## src/rtl/inst_encoder_loader_pkg.sv

```systemverilog
// Shared constants for the SIMPLE 16-bit instruction set: format classes,
// opcodes and the loader FSM states. The pipeline decoder uses the same names.
package inst_encoder_loader_pkg;

  localparam logic [1:0] FMT_LD  = 2'b00;
  localparam logic [1:0] FMT_ST  = 2'b01;
  localparam logic [1:0] FMT_IMM = 2'b10;
  localparam logic [1:0] FMT_ALU = 2'b11;

  localparam logic [3:0] ALU_OP_ADD   = 4'b0000;
  localparam logic [3:0] ALU_OP_RSV_A = 4'b0111;
  localparam logic [3:0] ALU_OP_RSV_B = 4'b1110;
  localparam logic [3:0] OP_IN        = 4'b1100;
  localparam logic [3:0] OP_OUT       = 4'b1101;
  localparam logic [3:0] OP_HALT      = 4'b1111;

  localparam logic [2:0] BR_OP_LI   = 3'b000;
  localparam logic [2:0] BR_OP_CMPI = 3'b011;
  localparam logic [2:0] BR_OP_B    = 3'b100;
  localparam logic [2:0] BR_OP_SLI  = 3'b101;
  localparam logic [2:0] BR_OP_RSV  = 3'b110;
  localparam logic [2:0] BR_OP_BCC  = 3'b111;

  typedef enum logic [1:0] {
    ST_IDLE  = 2'd0,
    ST_RUN   = 2'd1,
    ST_DRAIN = 2'd2,
    ST_STOP  = 2'd3
  } state_t;

  typedef struct packed {
    logic [1:0] fmt;
    logic [3:0] op;
    logic [2:0] ra;
    logic [2:0] rb;
    logic [7:0] imm;
  } req_t;

  function automatic logic is_halt(input req_t r);
    return (r.fmt == FMT_ALU) && (r.op == OP_HALT);
  endfunction

endpackage

```

## src/rtl/inst_encoder_loader_if.sv

```systemverilog
// Host request handshake plus the imem write port of the loader.
interface inst_encoder_loader_if #(
  parameter int ADDR_W = 8
) ();
  logic              req_valid;
  logic              req_ready;
  logic [1:0]        req_fmt;
  logic [3:0]        req_op;
  logic [2:0]        req_ra;
  logic [2:0]        req_rb;
  logic [7:0]        req_imm;
  logic              imem_we;
  logic [ADDR_W-1:0] imem_addr;
  logic [15:0]       imem_wdata;

  modport master (
    output req_valid, req_fmt, req_op, req_ra, req_rb, req_imm,
    input  req_ready, imem_we, imem_addr, imem_wdata
  );

  modport slave (
    input  req_valid, req_fmt, req_op, req_ra, req_rb, req_imm,
    output req_ready, imem_we, imem_addr, imem_wdata
  );
endinterface

```

## src/rtl/inst_encoder_loader_field_encoder.sv

```systemverilog
// Combinational field packer: request fields -> 16-bit instruction word,
// flagging encodings the decoder treats as reserved.
module inst_field_encoder
  import inst_encoder_loader_pkg::*;
(
  input  req_t        req,
  output logic [15:0] word,
  output logic        reserved
);
  always_comb begin
    word     = {req.fmt, req.ra, req.rb, req.imm};
    reserved = 1'b0;
    case (req.fmt)
      FMT_ALU: begin
        word     = {FMT_ALU, req.ra, req.rb, req.op, req.imm[3:0]};
        reserved = (req.op == ALU_OP_RSV_A) || (req.op == ALU_OP_RSV_B);
      end
      FMT_IMM: begin
        // ra is not encoded here: the op field occupies its slot
        word     = {FMT_IMM, req.op[2:0], req.rb, req.imm};
        reserved = req.op[3] || (req.op[2:0] == BR_OP_RSV);
      end
      default: ;
    endcase
  end
endmodule

```

## src/rtl/inst_encoder_loader.sv

```systemverilog
// Boot/debug loader: encodes accepted requests and streams them into imem at
// consecutive addresses, one cycle after acceptance.
module inst_encoder_loader
  import inst_encoder_loader_pkg::*;
#(
  parameter int ADDR_W = 8
) (
  input  logic                 clk,
  input  logic                 rst_n,
  input  logic                 start,
  input  logic [ADDR_W-1:0]    base_addr,
  inst_encoder_loader_if.slave bus,
  output logic                 busy,
  output logic                 done,
  output logic                 err,
  output logic [ADDR_W:0]      word_count
);
  localparam logic [ADDR_W-1:0] LAST    = '1;
  localparam logic [ADDR_W-1:0] LAST_M1 = {{(ADDR_W-1){1'b1}}, 1'b0};

  state_t            state_reg, state_next;
  logic [ADDR_W-1:0] wptr_reg;
  logic [ADDR_W:0]   count_reg;
  logic              done_reg, err_reg, ovf_reg;
  logic              we_reg, halt_wr_reg;
  logic [15:0]       wdata_reg;

  req_t        req;
  logic [15:0] word;
  logic        reserved, accept, halt, take, target_last, launch, ovf_hit;

  assign req = {bus.req_fmt, bus.req_op, bus.req_ra, bus.req_rb, bus.req_imm};

  inst_field_encoder u_enc (
    .req      (req),
    .word     (word),
    .reserved (reserved)
  );

  assign bus.req_ready = (state_reg == ST_RUN) && !ovf_reg;
  assign accept        = bus.req_valid && bus.req_ready;
  assign halt          = is_halt(req);
  assign take          = accept && !reserved;
  assign launch        = start && ((state_reg == ST_IDLE) || (state_reg == ST_STOP));
  assign ovf_hit       = (state_reg == ST_RUN) && ovf_reg && bus.req_valid;
  // A word accepted now lands one slot further on if a write is already in flight
  assign target_last   = we_reg ? (wptr_reg == LAST_M1) : (wptr_reg == LAST);

  always_comb begin
    state_next = state_reg;
    case (state_reg)
      ST_IDLE, ST_STOP: if (start) state_next = ST_RUN;
      ST_RUN:   if ((accept && (reserved || halt)) || ovf_hit) state_next = ST_DRAIN;
      ST_DRAIN: state_next = ST_STOP;
      default:  state_next = ST_IDLE;
    endcase
  end

  always_ff @(posedge clk or negedge rst_n) begin
    if (!rst_n) begin
      state_reg   <= ST_IDLE;
      wptr_reg    <= '0;
      count_reg   <= '0;
      done_reg    <= 1'b0;
      err_reg     <= 1'b0;
      ovf_reg     <= 1'b0;
      we_reg      <= 1'b0;
      halt_wr_reg <= 1'b0;
      wdata_reg   <= '0;
    end else begin
      state_reg   <= state_next;
      we_reg      <= take;
      halt_wr_reg <= take && halt;
      if (take) wdata_reg <= word;
      if (launch) begin
        wptr_reg  <= base_addr;
        count_reg <= '0;
        done_reg  <= 1'b0;
        err_reg   <= 1'b0;
        ovf_reg   <= 1'b0;
      end else begin
        if (we_reg) begin
          if (wptr_reg != LAST) wptr_reg <= wptr_reg + 1'b1;
          count_reg <= count_reg + 1'b1;
        end
        if (halt_wr_reg) done_reg <= 1'b1;
        if (take && target_last) ovf_reg <= 1'b1;
        if ((accept && reserved) || ovf_hit) err_reg <= 1'b1;
      end
    end
  end

  assign bus.imem_we    = we_reg;
  assign bus.imem_addr  = wptr_reg;
  assign bus.imem_wdata = wdata_reg;
  assign busy           = (state_reg == ST_RUN) || (state_reg == ST_DRAIN);
  assign done           = done_reg;
  assign err            = err_reg;
  assign word_count     = count_reg;
endmodule
```

## src/flat_wrapper.sv

```systemverilog
// flat-port wrapper written by rule: the top's interface ports become plain ports
module inst_encoder_loader_flat import inst_encoder_loader_pkg::*;
#(
  parameter int ADDR_W = 8
)
  (clk, rst_n, start, base_addr, busy, done, err, word_count, bus_req_valid, bus_req_fmt, bus_req_op, bus_req_ra, bus_req_rb, bus_req_imm, bus_req_ready, bus_imem_we, bus_imem_addr, bus_imem_wdata);
  inst_encoder_loader_if #(.ADDR_W(ADDR_W)) bus_i ();
  input  logic clk;
  input  logic rst_n;
  input  logic start;
  input  logic [ADDR_W-1:0] base_addr;
  output logic busy;
  output logic done;
  output logic err;
  output logic [ADDR_W:0] word_count;
  input wire logic [$bits(bus_i.req_valid)-1:0] bus_req_valid;
  input wire logic [$bits(bus_i.req_fmt)-1:0] bus_req_fmt;
  input wire logic [$bits(bus_i.req_op)-1:0] bus_req_op;
  input wire logic [$bits(bus_i.req_ra)-1:0] bus_req_ra;
  input wire logic [$bits(bus_i.req_rb)-1:0] bus_req_rb;
  input wire logic [$bits(bus_i.req_imm)-1:0] bus_req_imm;
  output wire logic [$bits(bus_i.req_ready)-1:0] bus_req_ready;
  output wire logic [$bits(bus_i.imem_we)-1:0] bus_imem_we;
  output wire logic [$bits(bus_i.imem_addr)-1:0] bus_imem_addr;
  output wire logic [$bits(bus_i.imem_wdata)-1:0] bus_imem_wdata;
  assign bus_i.req_valid = bus_req_valid;
  assign bus_i.req_fmt = bus_req_fmt;
  assign bus_i.req_op = bus_req_op;
  assign bus_i.req_ra = bus_req_ra;
  assign bus_i.req_rb = bus_req_rb;
  assign bus_i.req_imm = bus_req_imm;
  assign bus_req_ready = bus_i.req_ready;
  assign bus_imem_we = bus_i.imem_we;
  assign bus_imem_addr = bus_i.imem_addr;
  assign bus_imem_wdata = bus_i.imem_wdata;
  inst_encoder_loader #(.ADDR_W(ADDR_W)) u_core (.clk(clk), .rst_n(rst_n), .start(start), .base_addr(base_addr), .bus(bus_i), .busy(busy), .done(done), .err(err), .word_count(word_count));
endmodule
```

## config.mk

```make
export PLATFORM = ihp-sg13g2
export DESIGN_NAME = inst_encoder_loader_flat
export DESIGN_NICKNAME = d
export VERILOG_FILES = /design/src/rtl/inst_encoder_loader_pkg.sv /design/src/rtl/inst_encoder_loader_if.sv /design/src/rtl/inst_encoder_loader_field_encoder.sv /design/src/rtl/inst_encoder_loader.sv /design/src/flat_wrapper.sv
export SDC_FILE = /design/constraint.sdc
export NUM_CORES = 1
export LEC_CHECK = 0
export BUFFER_PORTS_ARGS = -buffer_cell sg13g2_buf_2
export CAP_MARGIN = 20
export CORE_MARGIN = 24
export CORE_UTILIZATION = 40
export CTS_CLUSTER_DIAMETER = 40
export DETAILED_ROUTE_END_ITERATION = 8
export GPL_TIMING_DRIVEN = 1
export PLACE_DENSITY = 0.76
export SLEW_MARGIN = 20
export SYNTH_ARGS = -nofsm -noshare
export SYNTH_HDL_FRONTEND = slang
export SYNTH_SLANG_ARGS = --single-unit
```

## constraint.sdc

```tcl
create_clock -name clk -period 1.44 [get_ports clk]
set_input_delay 0.288 -clock clk [delete_from_list [all_inputs] [get_ports clk]]
set_output_delay 0.288 -clock clk [all_outputs]
set_load 0.02 [all_outputs]
```

==> flow_summary.html, run 1 <==
<table>
<tr><th>Metric</th><th>Value</th></tr>
<tr><th colspan="2">Placement</th></tr>
<tr><td>Instance count after placement with tap cells included</td><td>257</td></tr>
<tr><td>Placed standard-cell area</td><td>4258 um^2</td></tr>
<tr><td>Pre-CTS setup slack</td><td>0.1925 ns</td></tr>
<tr><td>Port buffer count</td><td>69</td></tr>
<tr><td>Routability cong.</td><td>0.5321</td></tr>
<tr><td>Detail Placement HPWL</td><td>6.050 mm</td></tr>
<tr><th colspan="2">STA</th></tr>
<tr><td>F_max</td><td>0.8262 GHz</td></tr>
<tr><td>Count of final hold-check violations</td><td>0</td></tr>
<tr><td>Setup repair after global routing missed its margin</td><td>false</td></tr>
<tr><td>Time the final worst path needs with I/O delays and setup</td><td>1.210 ns</td></tr>
<tr><td>Headroom to the max-slew limit</td><td>0.8932</td></tr>
<tr><td>Final-report max-slew violation count</td><td>0</td></tr>
<tr><td>Final number of setup-violating endpoints</td><td>0</td></tr>
<tr><td>Post-Route Hold Slack</td><td>0.2235 ns</td></tr>
<tr><td>Minimum setup slack in the final design</td><td>0.2296 ns</td></tr>
<tr><td>Worst clock skew</td><td>0.002647 ns</td></tr>
<tr><td>Number of max-fanout violations in the final report</td><td>0</td></tr>
<tr><td>Final sum of negative setup slack</td><td>0 ns</td></tr>
<tr><td>Actual transition at the worst max-transition pin</td><td>0.2677 ns</td></tr>
<tr><td>Period utilisation layout</td><td>0.8406</td></tr>
<tr><th colspan="2">Global route</th></tr>
<tr><td>Maximum number of pins on one net before global-route repair</td><td>9</td></tr>
<tr><td>GRT Residual Overflow</td><td>0</td></tr>
<tr><td>Wire length of the first global-routing pass</td><td>10.89 mm</td></tr>
<tr><td>Number of global-route vias before repair</td><td>1645</td></tr>
<tr><td>GRT Total Usage</td><td>0.05018</td></tr>
<tr><td>Number of antenna violations at the first check in global routing</td><td>0</td></tr>
<tr><th colspan="2">Clocking</th></tr>
<tr><td>Root cell of the clock tree</td><td>buf_4</td></tr>
<tr><td>Inserted Clock Buffers</td><td>9</td></tr>
<tr><td>Hold buffers post-CTS</td><td>0</td></tr>
<tr><td>Maximum level of the CTS H-tree</td><td>3</td></tr>
<tr><td>CTS tree</td><td>done</td></tr>
<tr><td>Number of gates resized after cts</td><td>0</td></tr>
<tr><td>Insertion delay to the later sink of the worst-skew pair</td><td>0.22 ns</td></tr>
<tr><td># clock sinks</td><td>40</td></tr>
<tr><td>Number of buffers on the longest clock path</td><td>2</td></tr>
<tr><td>Clock-pin slew reported for the worst setup and hold paths after clock tree synthesis</td><td>0.04 ns</td></tr>
<tr><td>Setup Fix Bufs, Post-CTS</td><td>0</td></tr>
<tr><th colspan="2">Worst hold path</th></tr>
<tr><td>Sink of the worst hold path</td><td>u_core.bus.imem_addr[7]$_DFFE_PN0P_</td></tr>
<tr><td>Path type of the worst min-delay path</td><td>in2reg</td></tr>
<tr><td>Cells on Worst Hold Path</td><td>3</td></tr>
<tr><td>Launch instance of the worst min-delay path</td><td>base_addr[7]</td></tr>
<tr><th colspan="2">Floorplan</th></tr>
<tr><td>Die Y</td><td>142.5 um</td></tr>
<tr><td>Tapcells</td><td>0</td></tr>
<tr><td>Area of the core region</td><td>8535 um^2</td></tr>
<tr><td>Die width</td><td>142.5 um</td></tr>
<tr><td>Initial Util</td><td>0.4184</td></tr>
<tr><td>DIE AREA</td><td>20300 um^2</td></tr>
<tr><td>Number of top-level pins</td><td>70</td></tr>
<tr><td>Row count</td><td>24</td></tr>
<tr><th colspan="2">Synth</th></tr>
<tr><td>Post-Syn Instances</td><td>182</td></tr>
<tr><td>Post-Syn Area per Cell</td><td>19.62 um^2</td></tr>
<tr><td>Number of distinct library cell variants in the gate-level netlist after synthesis</td><td>29</td></tr>
<tr><td>Synth top area share</td><td>0.5488</td></tr>
<tr><td>Post-synthesis sequential area ratio</td><td>0.5488</td></tr>
<tr><td>Syn Nets</td><td>214</td></tr>
<tr><td>Synth Flop Type</td><td>dfrbpq_1</td></tr>
<tr><td>Flops &amp; latches, synth</td><td>40</td></tr>
<tr><td>Yosys Warn Count</td><td>1</td></tr>
<tr><td>Biggest area consumer among synthesized cells</td><td>dfrbpq_1</td></tr>
<tr><td>Area of the mapped netlist</td><td>3571 um^2</td></tr>
<tr><td>Cell types with the largest area share after synthesis</td><td>dfrbpq_1 55%, mux2_1 11%, mux2_2 3.9%, nor2_1 3.7%, nand2_1 3.5%</td></tr>
<tr><th colspan="2">Routing</th></tr>
<tr><td>DRC viols</td><td>0</td></tr>
<tr><td>Vias per cell</td><td>5.526</td></tr>
<tr><td>Routed Antenna Nets</td><td>0</td></tr>
<tr><td>Average wire per standard cell</td><td>27.27 um</td></tr>
<tr><td>Total routed wirelength</td><td>7.255 mm</td></tr>
<tr><td>Vias</td><td>1470</td></tr>
<tr><td>Number of DRC markers in iteration 0</td><td>93</td></tr>
<tr><td>Iteration count of the initial detailed-routing pass</td><td>4</td></tr>
<tr><th colspan="2">Final layout</th></tr>
<tr><td>Final core utilization</td><td>0.5142</td></tr>
<tr><td>Share of layout cells above drive strength 1</td><td>0.3459</td></tr>
<tr><td>Post-route standard cell area excluding fillers</td><td>4389 um^2</td></tr>
<tr><td>Synthesis-to-layout area growth</td><td>22.92%</td></tr>
<tr><td>Max reg flops</td><td>16</td></tr>
<tr><td>Nets</td><td>300</td></tr>
<tr><td>Combined flip-flop and latch cell area</td><td>1960 um^2</td></tr>
<tr><td>Post-Layout Cell Count</td><td>266</td></tr>
<tr><td>Number of inserted filler cells in the final layout</td><td>494</td></tr>
<tr><td>Multi-input gate area</td><td>1522 um^2</td></tr>
<tr><td>Total inserted antenna cells</td><td>0</td></tr>
<tr><th colspan="2">Critical path</th></tr>
<tr><td>Data arrival time of the worst path</td><td>1.31 ns</td></tr>
<tr><td>Data required time at the worst endpoint</td><td>1.54 ns</td></tr>
<tr><td>Worst path max stage delay</td><td>0.25 ns</td></tr>
<tr><td>Worst R2R Path Depth</td><td>5</td></tr>
<tr><td>Critical path buffers and inverters</td><td>1</td></tr>
<tr><td>Critical path class</td><td>reg2reg</td></tr>
<tr><td>Family with the most delay on the worst path</td><td>simple AND/OR/NAND/NOR gates</td></tr>
<tr><td>Worst flop-to-flop path endpoint</td><td>u_core.bus.imem_wdata[14]$_DFFE_PN0P_</td></tr>
<tr><td>Nature of the critical path endpoint</td><td>flop</td></tr>
<tr><td>Startpoint of the worst register-to-register path</td><td>u_core.state_reg[1]$_DFFE_PN0P_</td></tr>
<tr><td>CP startpoint kind</td><td>flop</td></tr>
<tr><td>Reg-to-reg slack, setup</td><td>0.23 ns</td></tr>
<tr><td>Cell Chain, Critical Path</td><td>nor2_2 -&gt; nand3_1 -&gt; nor3_2 -&gt; buf_1 -&gt; mux2_2</td></tr>
<tr><td>Maximum fanout count along the critical path</td><td>5</td></tr>
<tr><td>Cell type of the slowest stage on the worst timing path</td><td>nor3_2</td></tr>
<tr><th colspan="2">Power</th></tr>
<tr><td>Power per Cell Area</td><td>810.8 nW/um^2</td></tr>
<tr><td>Proportion of total power due to net switching</td><td>0.2531</td></tr>
<tr><td>Sum of internal, switching and leakage power</td><td>3.559 mW</td></tr>
<tr><td>VDD IR max</td><td>0.006143 V</td></tr>
<tr><td>Clock network fraction of total power</td><td>0.127</td></tr>
<tr><td>Int Power</td><td>2.658 mW</td></tr>
<tr><td>Part of the total power dissipated in combinational logic</td><td>0.276</td></tr>
<tr><td>Net switching power</td><td>0.9009 mW</td></tr>
<tr><td>Leakage power</td><td>281.8 nW</td></tr>
<tr><td>Flop pwr share</td><td>0.597</td></tr>
<tr><th colspan="2">Flow run</th></tr>
<tr><td>Max-cap violations</td><td>0</td></tr>
<tr><th colspan="2">Outcome</th></tr>
<tr><td>Outcome</td><td>complete, no violations</td></tr>
</table>
## worst max-delay path by stage
stage	from	end	slack, ns	depth (start not counted)
global route	u_core.state_reg[1]$_DFFE_PN0P_	u_core.bus.imem_wdata[4]$_DFFE_PN0P_	0.13	5
global placement	bus_req_fmt[0]	u_core.bus.imem_wdata[0]$_DFFE_PN0P_	0.22	6
detailed placement	bus_req_fmt[0]	u_core.bus.imem_wdata[4]$_DFFE_PN0P_	0.19	6
finish	u_core.state_reg[1]$_DFFE_PN0P_	u_core.bus.imem_wdata[14]$_DFFE_PN0P_	0.23	5
floorplan	u_core.bus.imem_we$_DFF_PN0_	u_core.bus.imem_addr[6]$_DFFE_PN0P_	0.24	6
CTS	u_core.state_reg[1]$_DFFE_PN0P_	u_core.bus.imem_wdata[4]$_DFFE_PN0P_	0.22	5
## tightest hold or removal path, stage by stage
cell,delay (ns)
buf_2,0.06
nand2_1,0.03
o21ai_1,0.04
## Yosys cell counts (3+ instances only)
cell and n:
nor2_1 18, mux2_2 7, nand2_1 17, nand3_1 8, and4_1 3, inv_1 5
a21oi_1 9, dfrbpq_1 40, xor2_1 7, buf_1 4, xnor2_1 4, and2_1 8
mux2_1 22, o21ai_1 10
## power groups by stage
stage / registers, mW / logic [mW] / clock network (mW)
after floorplan: 2.29 / 0.418 / 0
after global placement: 2.13 / 0.990 / 0
after detailed placement: 2.15 / 1.01 / 0
after CTS: 2.13 / 1.01 / 0.471
after global routing: 2.16 / 1.09 / 0.511
final: 2.13 / 0.981 / 0.452
## cell type report
cell class              count  share of cell area
clock buffers               9             0.02976
inverters                   5            0.006201
multi-input cells         131              0.3468
flip-flops and latches     40              0.4465
repair buffers             81              0.1707
## metal layers
layer	routed length, um	GRT usage	up-vias
Metal1	-	-	832
Metal2	3927	0.1278	629
Metal3	3290	0.07872	9
Metal4	36	0	0
Metal5	0	0	-
## placed cells by master, fill, tap and decap left out
cell	count
nor3_1	1
nor2_2	1
and4_1	3
or2_1	2
xnor2_1	4
nor2_1	18
nand2_1	17
and3_1	1
inv_1	5
o21ai_1	10
or3_2	1
a221oi_1	1
buf_2	71
buf_4	9
nor3_2	1
mux2_1	22
dfrbpq_1	40
a22oi_1	1
nand2b_1	2
nand4_1	2
buf_1	8
mux2_2	7
a21o_1	2
and2_1	8
nor4_1	1
nand3b_1	2
nand3_1	8
buf_8	2
xor2_1	7
a21oi_1	9
## logic make-up after synthesis
| logic type | synth area share |
|---|---|
| and+or+nand+nor | 0.1682 |
| muxes | 0.1509 |
| xor gates and xnor gates | 0.04472 |
| AOI/OAI and AO/OA | 0.06249 |
| buffers and inverters | 0.02490 |
| DFF | 0.5488 |
Power figures use the tool's default switching activity.
==> inputs of run 2 (changes only) <==
PLACE_DENSITY = 0.78   (was 0.76)
clock period = 1.1 ns   (was 1.44 ns; I/O delays follow)
==> run 2 against run 1 <==
Effect of this change: first-iteration DRC count rose by 14%; sequential share of layout area down 1.5 points; critical path depth unchanged; maximum frequency increased by 14%; highest routed layer unchanged; sequential power is 30% higher; critical endpoint is now u_core.bus.imem_wdata[10]$_DFFE_PN0P_; non-clock buffer count is 19 higher; combinational power is 36% higher; largest power group unchanged; clock skew increased by 0.0027 ns; hold slack got worse by 0.075 ns; wire length up 3.1%; critical path type unchanged.
==> flow_summary.html, run 2 (synthesis gave the netlist of run 1 again) <==
<table>
<tr><th>Metric</th><th>Value</th></tr>
<tr><th colspan="2">Outcome</th></tr>
<tr><td>Outcome</td><td>complete, no violations</td></tr>
<tr><th colspan="2">Floorplan</th></tr>
<tr><td>Initial Util</td><td>0.4184 (unchanged)</td></tr>
<tr><td>Area of the core region</td><td>8535 um^2 (unchanged)</td></tr>
<tr><td>Die width</td><td>142.5 um (unchanged)</td></tr>
<tr><td>Number of top-level pins</td><td>70 (unchanged)</td></tr>
<tr><td>Tapcells</td><td>0 (unchanged)</td></tr>
<tr><td>DIE AREA</td><td>20300 um^2 (unchanged)</td></tr>
<tr><td>Row count</td><td>24 (unchanged)</td></tr>
<tr><td>Die Y</td><td>142.5 um (unchanged)</td></tr>
<tr><th colspan="2">STA</th></tr>
<tr><td>Final-report max-slew violation count</td><td>0 (unchanged)</td></tr>
<tr><td>Worst clock skew</td><td>0.005352 ns (+0.002705 ns)</td></tr>
<tr><td>Count of final hold-check violations</td><td>0 (unchanged)</td></tr>
<tr><td>Minimum setup slack in the final design</td><td>0.04074 ns (-0.1889 ns)</td></tr>
<tr><td>Final number of setup-violating endpoints</td><td>0 (unchanged)</td></tr>
<tr><td>Period utilisation layout</td><td>0.9630 (+0.1224)</td></tr>
<tr><td>Setup repair after global routing missed its margin</td><td>true</td></tr>
<tr><td>Headroom to the max-slew limit</td><td>0.9094 (+0.01615)</td></tr>
<tr><td>F_max</td><td>0.9441 GHz (+14%)</td></tr>
<tr><td>Number of max-fanout violations in the final report</td><td>0 (unchanged)</td></tr>
<tr><td>Time the final worst path needs with I/O delays and setup</td><td>1.059 ns (-0.1511 ns)</td></tr>
<tr><td>Actual transition at the worst max-transition pin</td><td>0.2272 ns (-0.04050 ns)</td></tr>
<tr><th colspan="2">Global route</th></tr>
<tr><td>Metal4 usage in global routing</td><td>0 (unchanged)</td></tr>
<tr><td>GRT Total Usage</td><td>0.05093 (+0.0007535)</td></tr>
<tr><td>Number of global-route vias before repair</td><td>1683 (+2.3%)</td></tr>
<tr><td>Wire length of the first global-routing pass</td><td>11.01 mm (+1.1%)</td></tr>
<tr><td>Maximum number of pins on one net before global-route repair</td><td>9 (unchanged)</td></tr>
<tr><td>Metal3 layer usage reported by global route</td><td>0.08489 (+0.006177)</td></tr>
<tr><td>GRT Max-Usage Layer</td><td>Metal2</td></tr>
<tr><td>Metal2 capacity usage during global routing</td><td>0.1232 (-0.004621)</td></tr>
<tr><td>Number of antenna violations at the first check in global routing</td><td>0 (unchanged)</td></tr>
<tr><td>GRT Residual Overflow</td><td>0 (unchanged)</td></tr>
<tr><th colspan="2">Power</th></tr>
<tr><td>Sum of internal, switching and leakage power</td><td>4.803 mW (+35%)</td></tr>
<tr><td>Clock network fraction of total power</td><td>0.146 (+0.019)</td></tr>
<tr><td>Proportion of total power due to net switching</td><td>0.2559 (+0.002783)</td></tr>
<tr><td>Power per Cell Area</td><td>1053 nW/um^2 (+30%)</td></tr>
<tr><td>Part of the total power dissipated in combinational logic</td><td>0.276 (about the same)</td></tr>
<tr><td>Leakage power</td><td>273.0 nW (-3.1%)</td></tr>
<tr><td>Int Power</td><td>3.573 mW (+34%)</td></tr>
<tr><td>VDD IR max</td><td>0.01146 V (+87%)</td></tr>
<tr><td>Flop pwr share</td><td>0.577 (-0.020)</td></tr>
<tr><td>Net switching power</td><td>1.229 mW (+36%)</td></tr>
<tr><th colspan="2">Worst hold path</th></tr>
<tr><td>Launch instance of the worst min-delay path</td><td>base_addr[2]</td></tr>
<tr><td>Cells on Worst Hold Path</td><td>3 (unchanged)</td></tr>
<tr><td>Sink of the worst hold path</td><td>u_core.bus.imem_addr[2]$_DFFE_PN0P_</td></tr>
<tr><td>Path type of the worst min-delay path</td><td>in2reg</td></tr>
<tr><th colspan="2">Clocking</th></tr>
<tr><td>Maximum level of the CTS H-tree</td><td>3 (unchanged)</td></tr>
<tr><td># clock sinks</td><td>40 (unchanged)</td></tr>
<tr><td>Insertion delay to the later sink of the worst-skew pair</td><td>0.23 ns (about the same)</td></tr>
<tr><td>Number of buffers on the longest clock path</td><td>2 (unchanged)</td></tr>
<tr><td>CTS tree</td><td>done</td></tr>
<tr><td>Clock-pin slew reported for the worst setup and hold paths after clock tree synthesis</td><td>0.04 ns (about the same)</td></tr>
<tr><td>Root cell of the clock tree</td><td>buf_4</td></tr>
<tr><td>Inserted Clock Buffers</td><td>9 (unchanged)</td></tr>
<tr><th colspan="2">Placement</th></tr>
<tr><td>Port buffer count</td><td>69 (unchanged)</td></tr>
<tr><td>Pre-CTS setup slack</td><td>-0.04147 ns (-0.2340 ns)</td></tr>
<tr><td>Routability cong.</td><td>0.5541 (+4.1%)</td></tr>
<tr><td>Detail Placement HPWL</td><td>6.070 mm (+0.33%)</td></tr>
<tr><th colspan="2">Final layout</th></tr>
<tr><td>Synthesis-to-layout area growth</td><td>27.69%</td></tr>
<tr><td>Share of layout cells above drive strength 1</td><td>0.3253 (-0.02052)</td></tr>
<tr><td>Most common cell after layout, fill and taps aside</td><td>buf_2</td></tr>
<tr><td>Nets</td><td>319 (+6.3%)</td></tr>
<tr><td>Total inserted antenna cells</td><td>0 (unchanged)</td></tr>
<tr><td>Max reg flops</td><td>16 (unchanged)</td></tr>
<tr><td>Top library cells by usage in the layout, fill and taps aside</td><td>71 x buf_2, 36 x dfrbpq_1, 35 x buf_1, 22 x mux2_1, 18 x nor2_1</td></tr>
<tr><th colspan="2">Critical path</th></tr>
<tr><td>Reg-to-reg slack, setup</td><td>0.04 ns (-0.19 ns)</td></tr>
<tr><td>Data arrival time of the worst path</td><td>1.17 ns (-0.14 ns)</td></tr>
<tr><td>Maximum fanout count along the critical path</td><td>8 (+3)</td></tr>
<tr><td>Data required time at the worst endpoint</td><td>1.21 ns (-0.33 ns)</td></tr>
<tr><td>Launching instance or port of the critical path</td><td>u_core.ovf_reg$_DFFE_PN0P_</td></tr>
<tr><td>Worst R2R Path Depth</td><td>5 (unchanged)</td></tr>
<tr><td>CP startpoint kind</td><td>flop</td></tr>
<tr><td>Critical path class</td><td>reg2reg</td></tr>
<tr><td>Startpoint of the worst register-to-register path</td><td>u_core.ovf_reg$_DFFE_PN0P_</td></tr>
<tr><td>Worst flop-to-flop path endpoint</td><td>u_core.bus.imem_wdata[10]$_DFFE_PN0P_</td></tr>
<tr><td>Nature of the critical path endpoint</td><td>flop</td></tr>
<tr><th colspan="2">Flow run</th></tr>
<tr><td>Max-cap violations</td><td>0 (unchanged)</td></tr>
<tr><th colspan="2">Routing</th></tr>
<tr><td>Vias per cell</td><td>5.490 (-0.66%)</td></tr>
<tr><td>DRC viols</td><td>0 (unchanged)</td></tr>
<tr><td>Number of DRC markers in iteration 0</td><td>106 (+14%)</td></tr>
<tr><td>Total routed wirelength</td><td>7.478 mm (+3.1%)</td></tr>
<tr><td>Vias</td><td>1603 (+9.0%)</td></tr>
<tr><td>Average wire per standard cell</td><td>25.61 um (-6.1%)</td></tr>
<tr><td>Iteration count of the initial detailed-routing pass</td><td>4 (unchanged)</td></tr>
<tr><td>Routed Antenna Nets</td><td>0 (unchanged)</td></tr>
</table>
-- run 2: cell count changes in the layout (fill, tap and decap cells not counted) --
| cell | previous run | this run |
|---|---|---|
| buf_4 | 9 | 10 |
| buf_8 | 2 | 0 |
| buf_1 | 8 | 35 |
| dfrbpq_2 | 0 | 4 |
| dfrbpq_1 | 40 | 36 |
-- run 2: worst max path at each step --
stage                     cells past startpoint                                     to
final                                         5  u_core.bus.imem_wdata[10]$_DFFE_PN0P_
after global routing                          5  u_core.bus.imem_wdata[10]$_DFFE_PN0P_
after CTS                                     5  u_core.bus.imem_wdata[12]$_DFFE_PN0P_
after detailed placement                      6  u_core.bus.imem_wdata[10]$_DFFE_PN0P_
after global placement                        6  u_core.bus.imem_wdata[10]$_DFFE_PN0P_
after floorplan                               5   u_core.bus.imem_wdata[2]$_DFFE_PN0P_
-- run 2: stage by stage --
stage,hold WS (ns),utilization,TNS (ns),cell area (um^2),instances
6_report,0.1481,0.5342,0,4560,292
5_1_grt,0.1247,0.5342,-0.04903,4560,292
4_1_cts,0.1391,0.5287,0,4512,286
3_5_place_dp,0.2812,0.5068,-0.2541,4326,270
3_3_place_gp,0.2752,0.5068,0,4326,270
2_1_floorplan,0.2721,-,-0.1922,3593,182
-- run 2: layer usage --
metal   share of wire  wire (um)
Metal5              0          0
Metal4          0.011         84
Metal3           0.47       3523
Metal2           0.52       3871
-- run 2: power by group through the flow --
stage / sequential (mW) / clock (mW) / combinational, mW
finish: 2.77 / 0.702 / 1.33
global route: 2.82 / 0.789 / 1.46
CTS: 2.78 / 0.729 / 1.34
detailed placement: 2.80 / 0 / 1.33
global placement: 2.79 / 0 / 1.31
floorplan: 3.00 / 0 / 0.555
-- run 2: cell type report --
class	count	area (um^2)
fillers	499	3975
flip-flops and latches	40	1967
multi-input cells	131	1522
repair buffers	100	861.8
clock buffers	16	181.4
inverters	5	27.22
-- run 2: what timing repair did --
| item | in CTS | in global routing |
|---|---|---|
| hold endpoints to repair | 0 | 0 |
| setup endpoints to repair | 1 | 16 |
| setup buffers | 0 | 6 |
| pin swaps | 0 | 1 |
| cloned | 0 | 0 |
| hold buffers | 0 | 0 |
| gates resized for setup | 1 | 2 |
-- run 2: worst max-delay path: stages (launching register included) --
cell and delay [ns]:
dfrbpq_2 0.20, nor2_2 0.08, nand3_1 0.16, nor3_2 0.15
buf_4 0.17, mux2_2 0.18
==> inputs of run 3 (changes only) <==
CORE_ASPECT_RATIO = 0.5   (was unset)
==> run 3 against run 2 <==
Effect of this change: the run now ends with setup timing unresolved; via count grew 1.4%; first-iteration DRC count up 36%; design area increased by 0.72%; clock power shrank 0.6%; total power rose by 0.84%; sequential power is essentially flat; sequential cell count stayed put; maximum frequency down 4.1%; count of clock-buffer cells in the layout unchanged; sequential share of layout area is 0.35 points lower.
==> flow_summary.html, run 3 (synthesis gave the netlist of run 1 again) <==
<table>
<tr><th>Metric</th><th>Value</th></tr>
<tr><th colspan="2">Routing</th></tr>
<tr><td>Routed Metal3 length</td><td>2.821 mm (-20%)</td></tr>
<tr><td>Vias per cell</td><td>5.565 (+1.4%)</td></tr>
<tr><td>DRC viols</td><td>0 (unchanged)</td></tr>
<tr><td>Vias</td><td>1625 (+1.4%)</td></tr>
<tr><td>Iteration count of the initial detailed-routing pass</td><td>4 (unchanged)</td></tr>
<tr><td>Routed length on Metal2</td><td>5.085 mm (+31%)</td></tr>
<tr><td>Top Layer Used</td><td>Metal5</td></tr>
<tr><td>Number of DRC markers in iteration 0</td><td>144 (+36%)</td></tr>
<tr><td>Metal4 routed wirelength</td><td>112 um (+33%)</td></tr>
<tr><td>Total routed wirelength</td><td>8.042 mm (+7.5%)</td></tr>
<tr><td>Average wire per standard cell</td><td>27.54 um (+7.5%)</td></tr>
<tr><td>Routed Antenna Nets</td><td>0 (unchanged)</td></tr>
<tr><th colspan="2">Critical path</th></tr>
<tr><td>CP endpoint</td><td>u_core.bus.imem_wdata[13]$_DFFE_PN0P_</td></tr>
<tr><td>Cell Chain, Critical Path</td><td>nor2_2 -&gt; nand3_1 -&gt; nor3_2 -&gt; buf_2 -&gt; buf_8 -&gt; mux2_2</td></tr>
<tr><td>Worst R2R Path Depth</td><td>6 (+1)</td></tr>
<tr><td>Cell type of the slowest stage on the worst timing path</td><td>dfrbpq_2</td></tr>
<tr><td>Data arrival time of the worst path</td><td>1.21 ns (+0.04 ns)</td></tr>
<tr><td>Family with the most delay on the worst path</td><td>simple AND/OR/NAND/NOR gates</td></tr>
<tr><td>CP startpoint kind</td><td>flop</td></tr>
<tr><td>Worst path depth</td><td>6 (+1)</td></tr>
<tr><td>Critical path buffers and inverters</td><td>2 (+1)</td></tr>
<tr><td>Reg-to-reg slack, setup</td><td>-0.005 ns (-0.05 ns)</td></tr>
<tr><td>Worst path max stage delay</td><td>0.21 ns (about the same)</td></tr>
<tr><td>Worst flop-to-flop path endpoint</td><td>u_core.bus.imem_wdata[13]$_DFFE_PN0P_</td></tr>
<tr><td>Startpoint of the worst register-to-register path</td><td>u_core.state_reg[1]$_DFFE_PN0P_</td></tr>
<tr><td>Launching instance or port of the critical path</td><td>u_core.state_reg[1]$_DFFE_PN0P_</td></tr>
<tr><td>Data required time at the worst endpoint</td><td>1.21 ns (about the same)</td></tr>
<tr><td>Critical path class</td><td>reg2reg</td></tr>
<tr><td>Nature of the critical path endpoint</td><td>flop</td></tr>
<tr><td>Maximum fanout count along the critical path</td><td>5 (-3)</td></tr>
<tr><th colspan="2">Global route</th></tr>
<tr><td>Wire length of the first global-routing pass</td><td>11.69 mm (+6.2%)</td></tr>
<tr><td>GRT Total Usage</td><td>0.05158 (+0.0006466)</td></tr>
<tr><td>Maximum number of pins on one net before global-route repair</td><td>9 (unchanged)</td></tr>
<tr><td>Number of global-route vias before repair</td><td>1639 (-2.6%)</td></tr>
<tr><td>GRT Residual Overflow</td><td>0 (unchanged)</td></tr>
<tr><td>Number of antenna violations at the first check in global routing</td><td>0 (unchanged)</td></tr>
<tr><th colspan="2">STA</th></tr>
<tr><td>Period utilisation layout</td><td>1.004 (+0.04125)</td></tr>
<tr><td>Post-Route Hold Slack</td><td>0.1550 ns (+0.006890 ns)</td></tr>
<tr><td>Worst clock skew</td><td>0.004079 ns (-0.001272 ns)</td></tr>
<tr><td>Actual transition at the worst max-transition pin</td><td>0.2331 ns (+0.005893 ns)</td></tr>
<tr><td>Setup repair after global routing missed its margin</td><td>true</td></tr>
<tr><td>Final number of setup-violating endpoints</td><td>4 (+4)</td></tr>
<tr><td>F_max</td><td>0.9053 GHz (-4.1%)</td></tr>
<tr><td>Headroom to the max-slew limit</td><td>0.9070 (-0.002350)</td></tr>
<tr><td>Number of max-fanout violations in the final report</td><td>0 (unchanged)</td></tr>
<tr><td>Time the final worst path needs with I/O delays and setup</td><td>1.105 ns (+0.04537 ns)</td></tr>
<tr><td>Final-report max-slew violation count</td><td>0 (unchanged)</td></tr>
<tr><td>Minimum setup slack in the final design</td><td>-0.004632 ns (-0.04537 ns)</td></tr>
<tr><td>Count of final hold-check violations</td><td>0 (unchanged)</td></tr>
<tr><th colspan="2">Power</th></tr>
<tr><td>VDD IR max</td><td>0.01399 V (+22%)</td></tr>
<tr><td>Sum of internal, switching and leakage power</td><td>4.843 mW (+0.84%)</td></tr>
<tr><td>Power per Cell Area</td><td>1055 nW/um^2 (+0.13%)</td></tr>
<tr><td>Leakage power</td><td>278.1 nW (+1.9%)</td></tr>
<tr><th colspan="2">Floorplan</th></tr>
<tr><td>Number of top-level pins</td><td>70 (unchanged)</td></tr>
<tr><td>DIE AREA</td><td>20850 um^2 (+2.7%)</td></tr>
<tr><td>Row count</td><td>17 (-29%)</td></tr>
<tr><td>Initial Util</td><td>0.4164 (-0.001948)</td></tr>
<tr><td>Die width</td><td>181.6 um (+27%)</td></tr>
<tr><td>Area of the core region</td><td>8575 um^2 (+0.47%)</td></tr>
<tr><td>Die Y</td><td>114.8 um (-19%)</td></tr>
<tr><td>Tapcells</td><td>0 (unchanged)</td></tr>
<tr><th colspan="2">Placement</th></tr>
<tr><td>Pre-CTS setup slack</td><td>-0.02297 ns (+0.01850 ns)</td></tr>
<tr><td>Port buffer count</td><td>69 (unchanged)</td></tr>
<tr><td>Instance count after placement with tap cells included</td><td>271 (+0.37%)</td></tr>
<tr><td>Routability cong.</td><td>0.5380 (-2.9%)</td></tr>
<tr><td>Detail Placement HPWL</td><td>6.594 mm (+8.6%)</td></tr>
<tr><th colspan="2">Final layout</th></tr>
<tr><td>Most common cell after layout, fill and taps aside</td><td>buf_2</td></tr>
<tr><td>Share of layout cells above drive strength 1</td><td>0.3390 (+0.01370)</td></tr>
<tr><td>Total inserted antenna cells</td><td>0 (unchanged)</td></tr>
<tr><td>Post-Layout Cell Count</td><td>292 (unchanged)</td></tr>
<tr><td>Synthesis-to-layout area growth</td><td>28.61%</td></tr>
<tr><td>Max reg flops</td><td>16 (unchanged)</td></tr>
<tr><td>Top library cells by usage in the layout, fill and taps aside</td><td>73 x buf_2, 37 x dfrbpq_1, 32 x buf_1, 22 x mux2_1, 18 x nor2_1</td></tr>
<tr><td>Final core utilization</td><td>0.5355 (+0.001322)</td></tr>
<tr><td>Nets</td><td>319 (unchanged)</td></tr>
<tr><th colspan="2">Worst hold path</th></tr>
<tr><td>Path type of the worst min-delay path</td><td>in2reg</td></tr>
<tr><th colspan="2">Clocking</th></tr>
<tr><td>Hold buffers post-CTS</td><td>0 (unchanged)</td></tr>
<tr><td>Insertion delay to the later sink of the worst-skew pair</td><td>0.22 ns (about the same)</td></tr>
<tr><td>Number of buffers on the longest clock path</td><td>2 (unchanged)</td></tr>
<tr><td>Root cell of the clock tree</td><td>buf_4</td></tr>
<tr><td>Clock-pin slew reported for the worst setup and hold paths after clock tree synthesis</td><td>0.04 ns (about the same)</td></tr>
<tr><td>CTS tree</td><td>done</td></tr>
<tr><td>Maximum level of the CTS H-tree</td><td>3 (unchanged)</td></tr>
<tr><td>Inserted Clock Buffers</td><td>9 (unchanged)</td></tr>
<tr><td># clock sinks</td><td>40 (unchanged)</td></tr>
<tr><th colspan="2">Outcome</th></tr>
<tr><td>Failing checks</td><td>setup timing</td></tr>
<tr><td>Outcome</td><td>finished with violations</td></tr>
<tr><th colspan="2">Flow run</th></tr>
<tr><td>Max-cap violations</td><td>0 (unchanged)</td></tr>
</table>
-- run 3: final cells by class --
type | count | area (um^2)
fill | 466 | 3983
sequential | 40 | 1965
multi-input combinational | 131 | 1528
timing repair buffer | 100 | 890.9
clock buffer | 16 | 181.4
inverter | 5 | 27.22
-- run 3: per-layer routing --
layer,GRT usage,vias up
Metal5,0,-
Metal4,0,4
Metal3,0.06923,31
Metal2,0.1492,709
Metal1,-,881
-- run 3: how the worst min path moves through the flow --
stage | cells after the start | slack (ns) | start | end
global placement | 2 | 0.28 | u_core.halt_wr_reg$_DFF_PN0_ | u_core.done$_DFFE_PN0P_
finish | 3 | 0.16 | base_addr[2] | u_core.bus.imem_addr[2]$_DFFE_PN0P_
global route | 3 | 0.15 | base_addr[3] | u_core.bus.imem_addr[3]$_DFFE_PN0P_
floorplan | 2 | 0.27 | u_core.halt_wr_reg$_DFF_PN0_ | u_core.done$_DFFE_PN0P_
detailed placement | 2 | 0.28 | u_core.halt_wr_reg$_DFF_PN0_ | u_core.done$_DFFE_PN0P_
CTS | 3 | 0.15 | base_addr[2] | u_core.bus.imem_addr[2]$_DFFE_PN0P_
-- run 3: repair_timing --
action,CTS,global route
resized for setup,0,6
endpoints found under the hold margin,0,0
setup buffers,0,5
endpoints found under the setup margin,0,16
-- run 3: stage by stage --
stage | TNS (ns) | area [um^2]
2_1_floorplan | -0.1922 | 3593
3_3_place_gp | 0 | 4340
3_5_place_dp | -0.1077 | 4340
4_1_cts | 0 | 4521
5_1_grt | -0.7023 | 4592
6_report | -0.007510 | 4592
-- run 3: power breakdown --
group | switching, mW | internal (mW)
sequential | 0.246 | 2.55
clock | 0.327 | 0.371
combinational | 0.685 | 0.664
total | 1.26 | 3.58
-- run 3: worst register-to-register path: stages, from the launching register on --
cell and delay [ns]:
dfrbpq_2 0.21, nor2_2 0.08, nand3_1 0.16, nor3_2 0.16, buf_2 0.13, buf_8 0.08, mux2_2 0.17
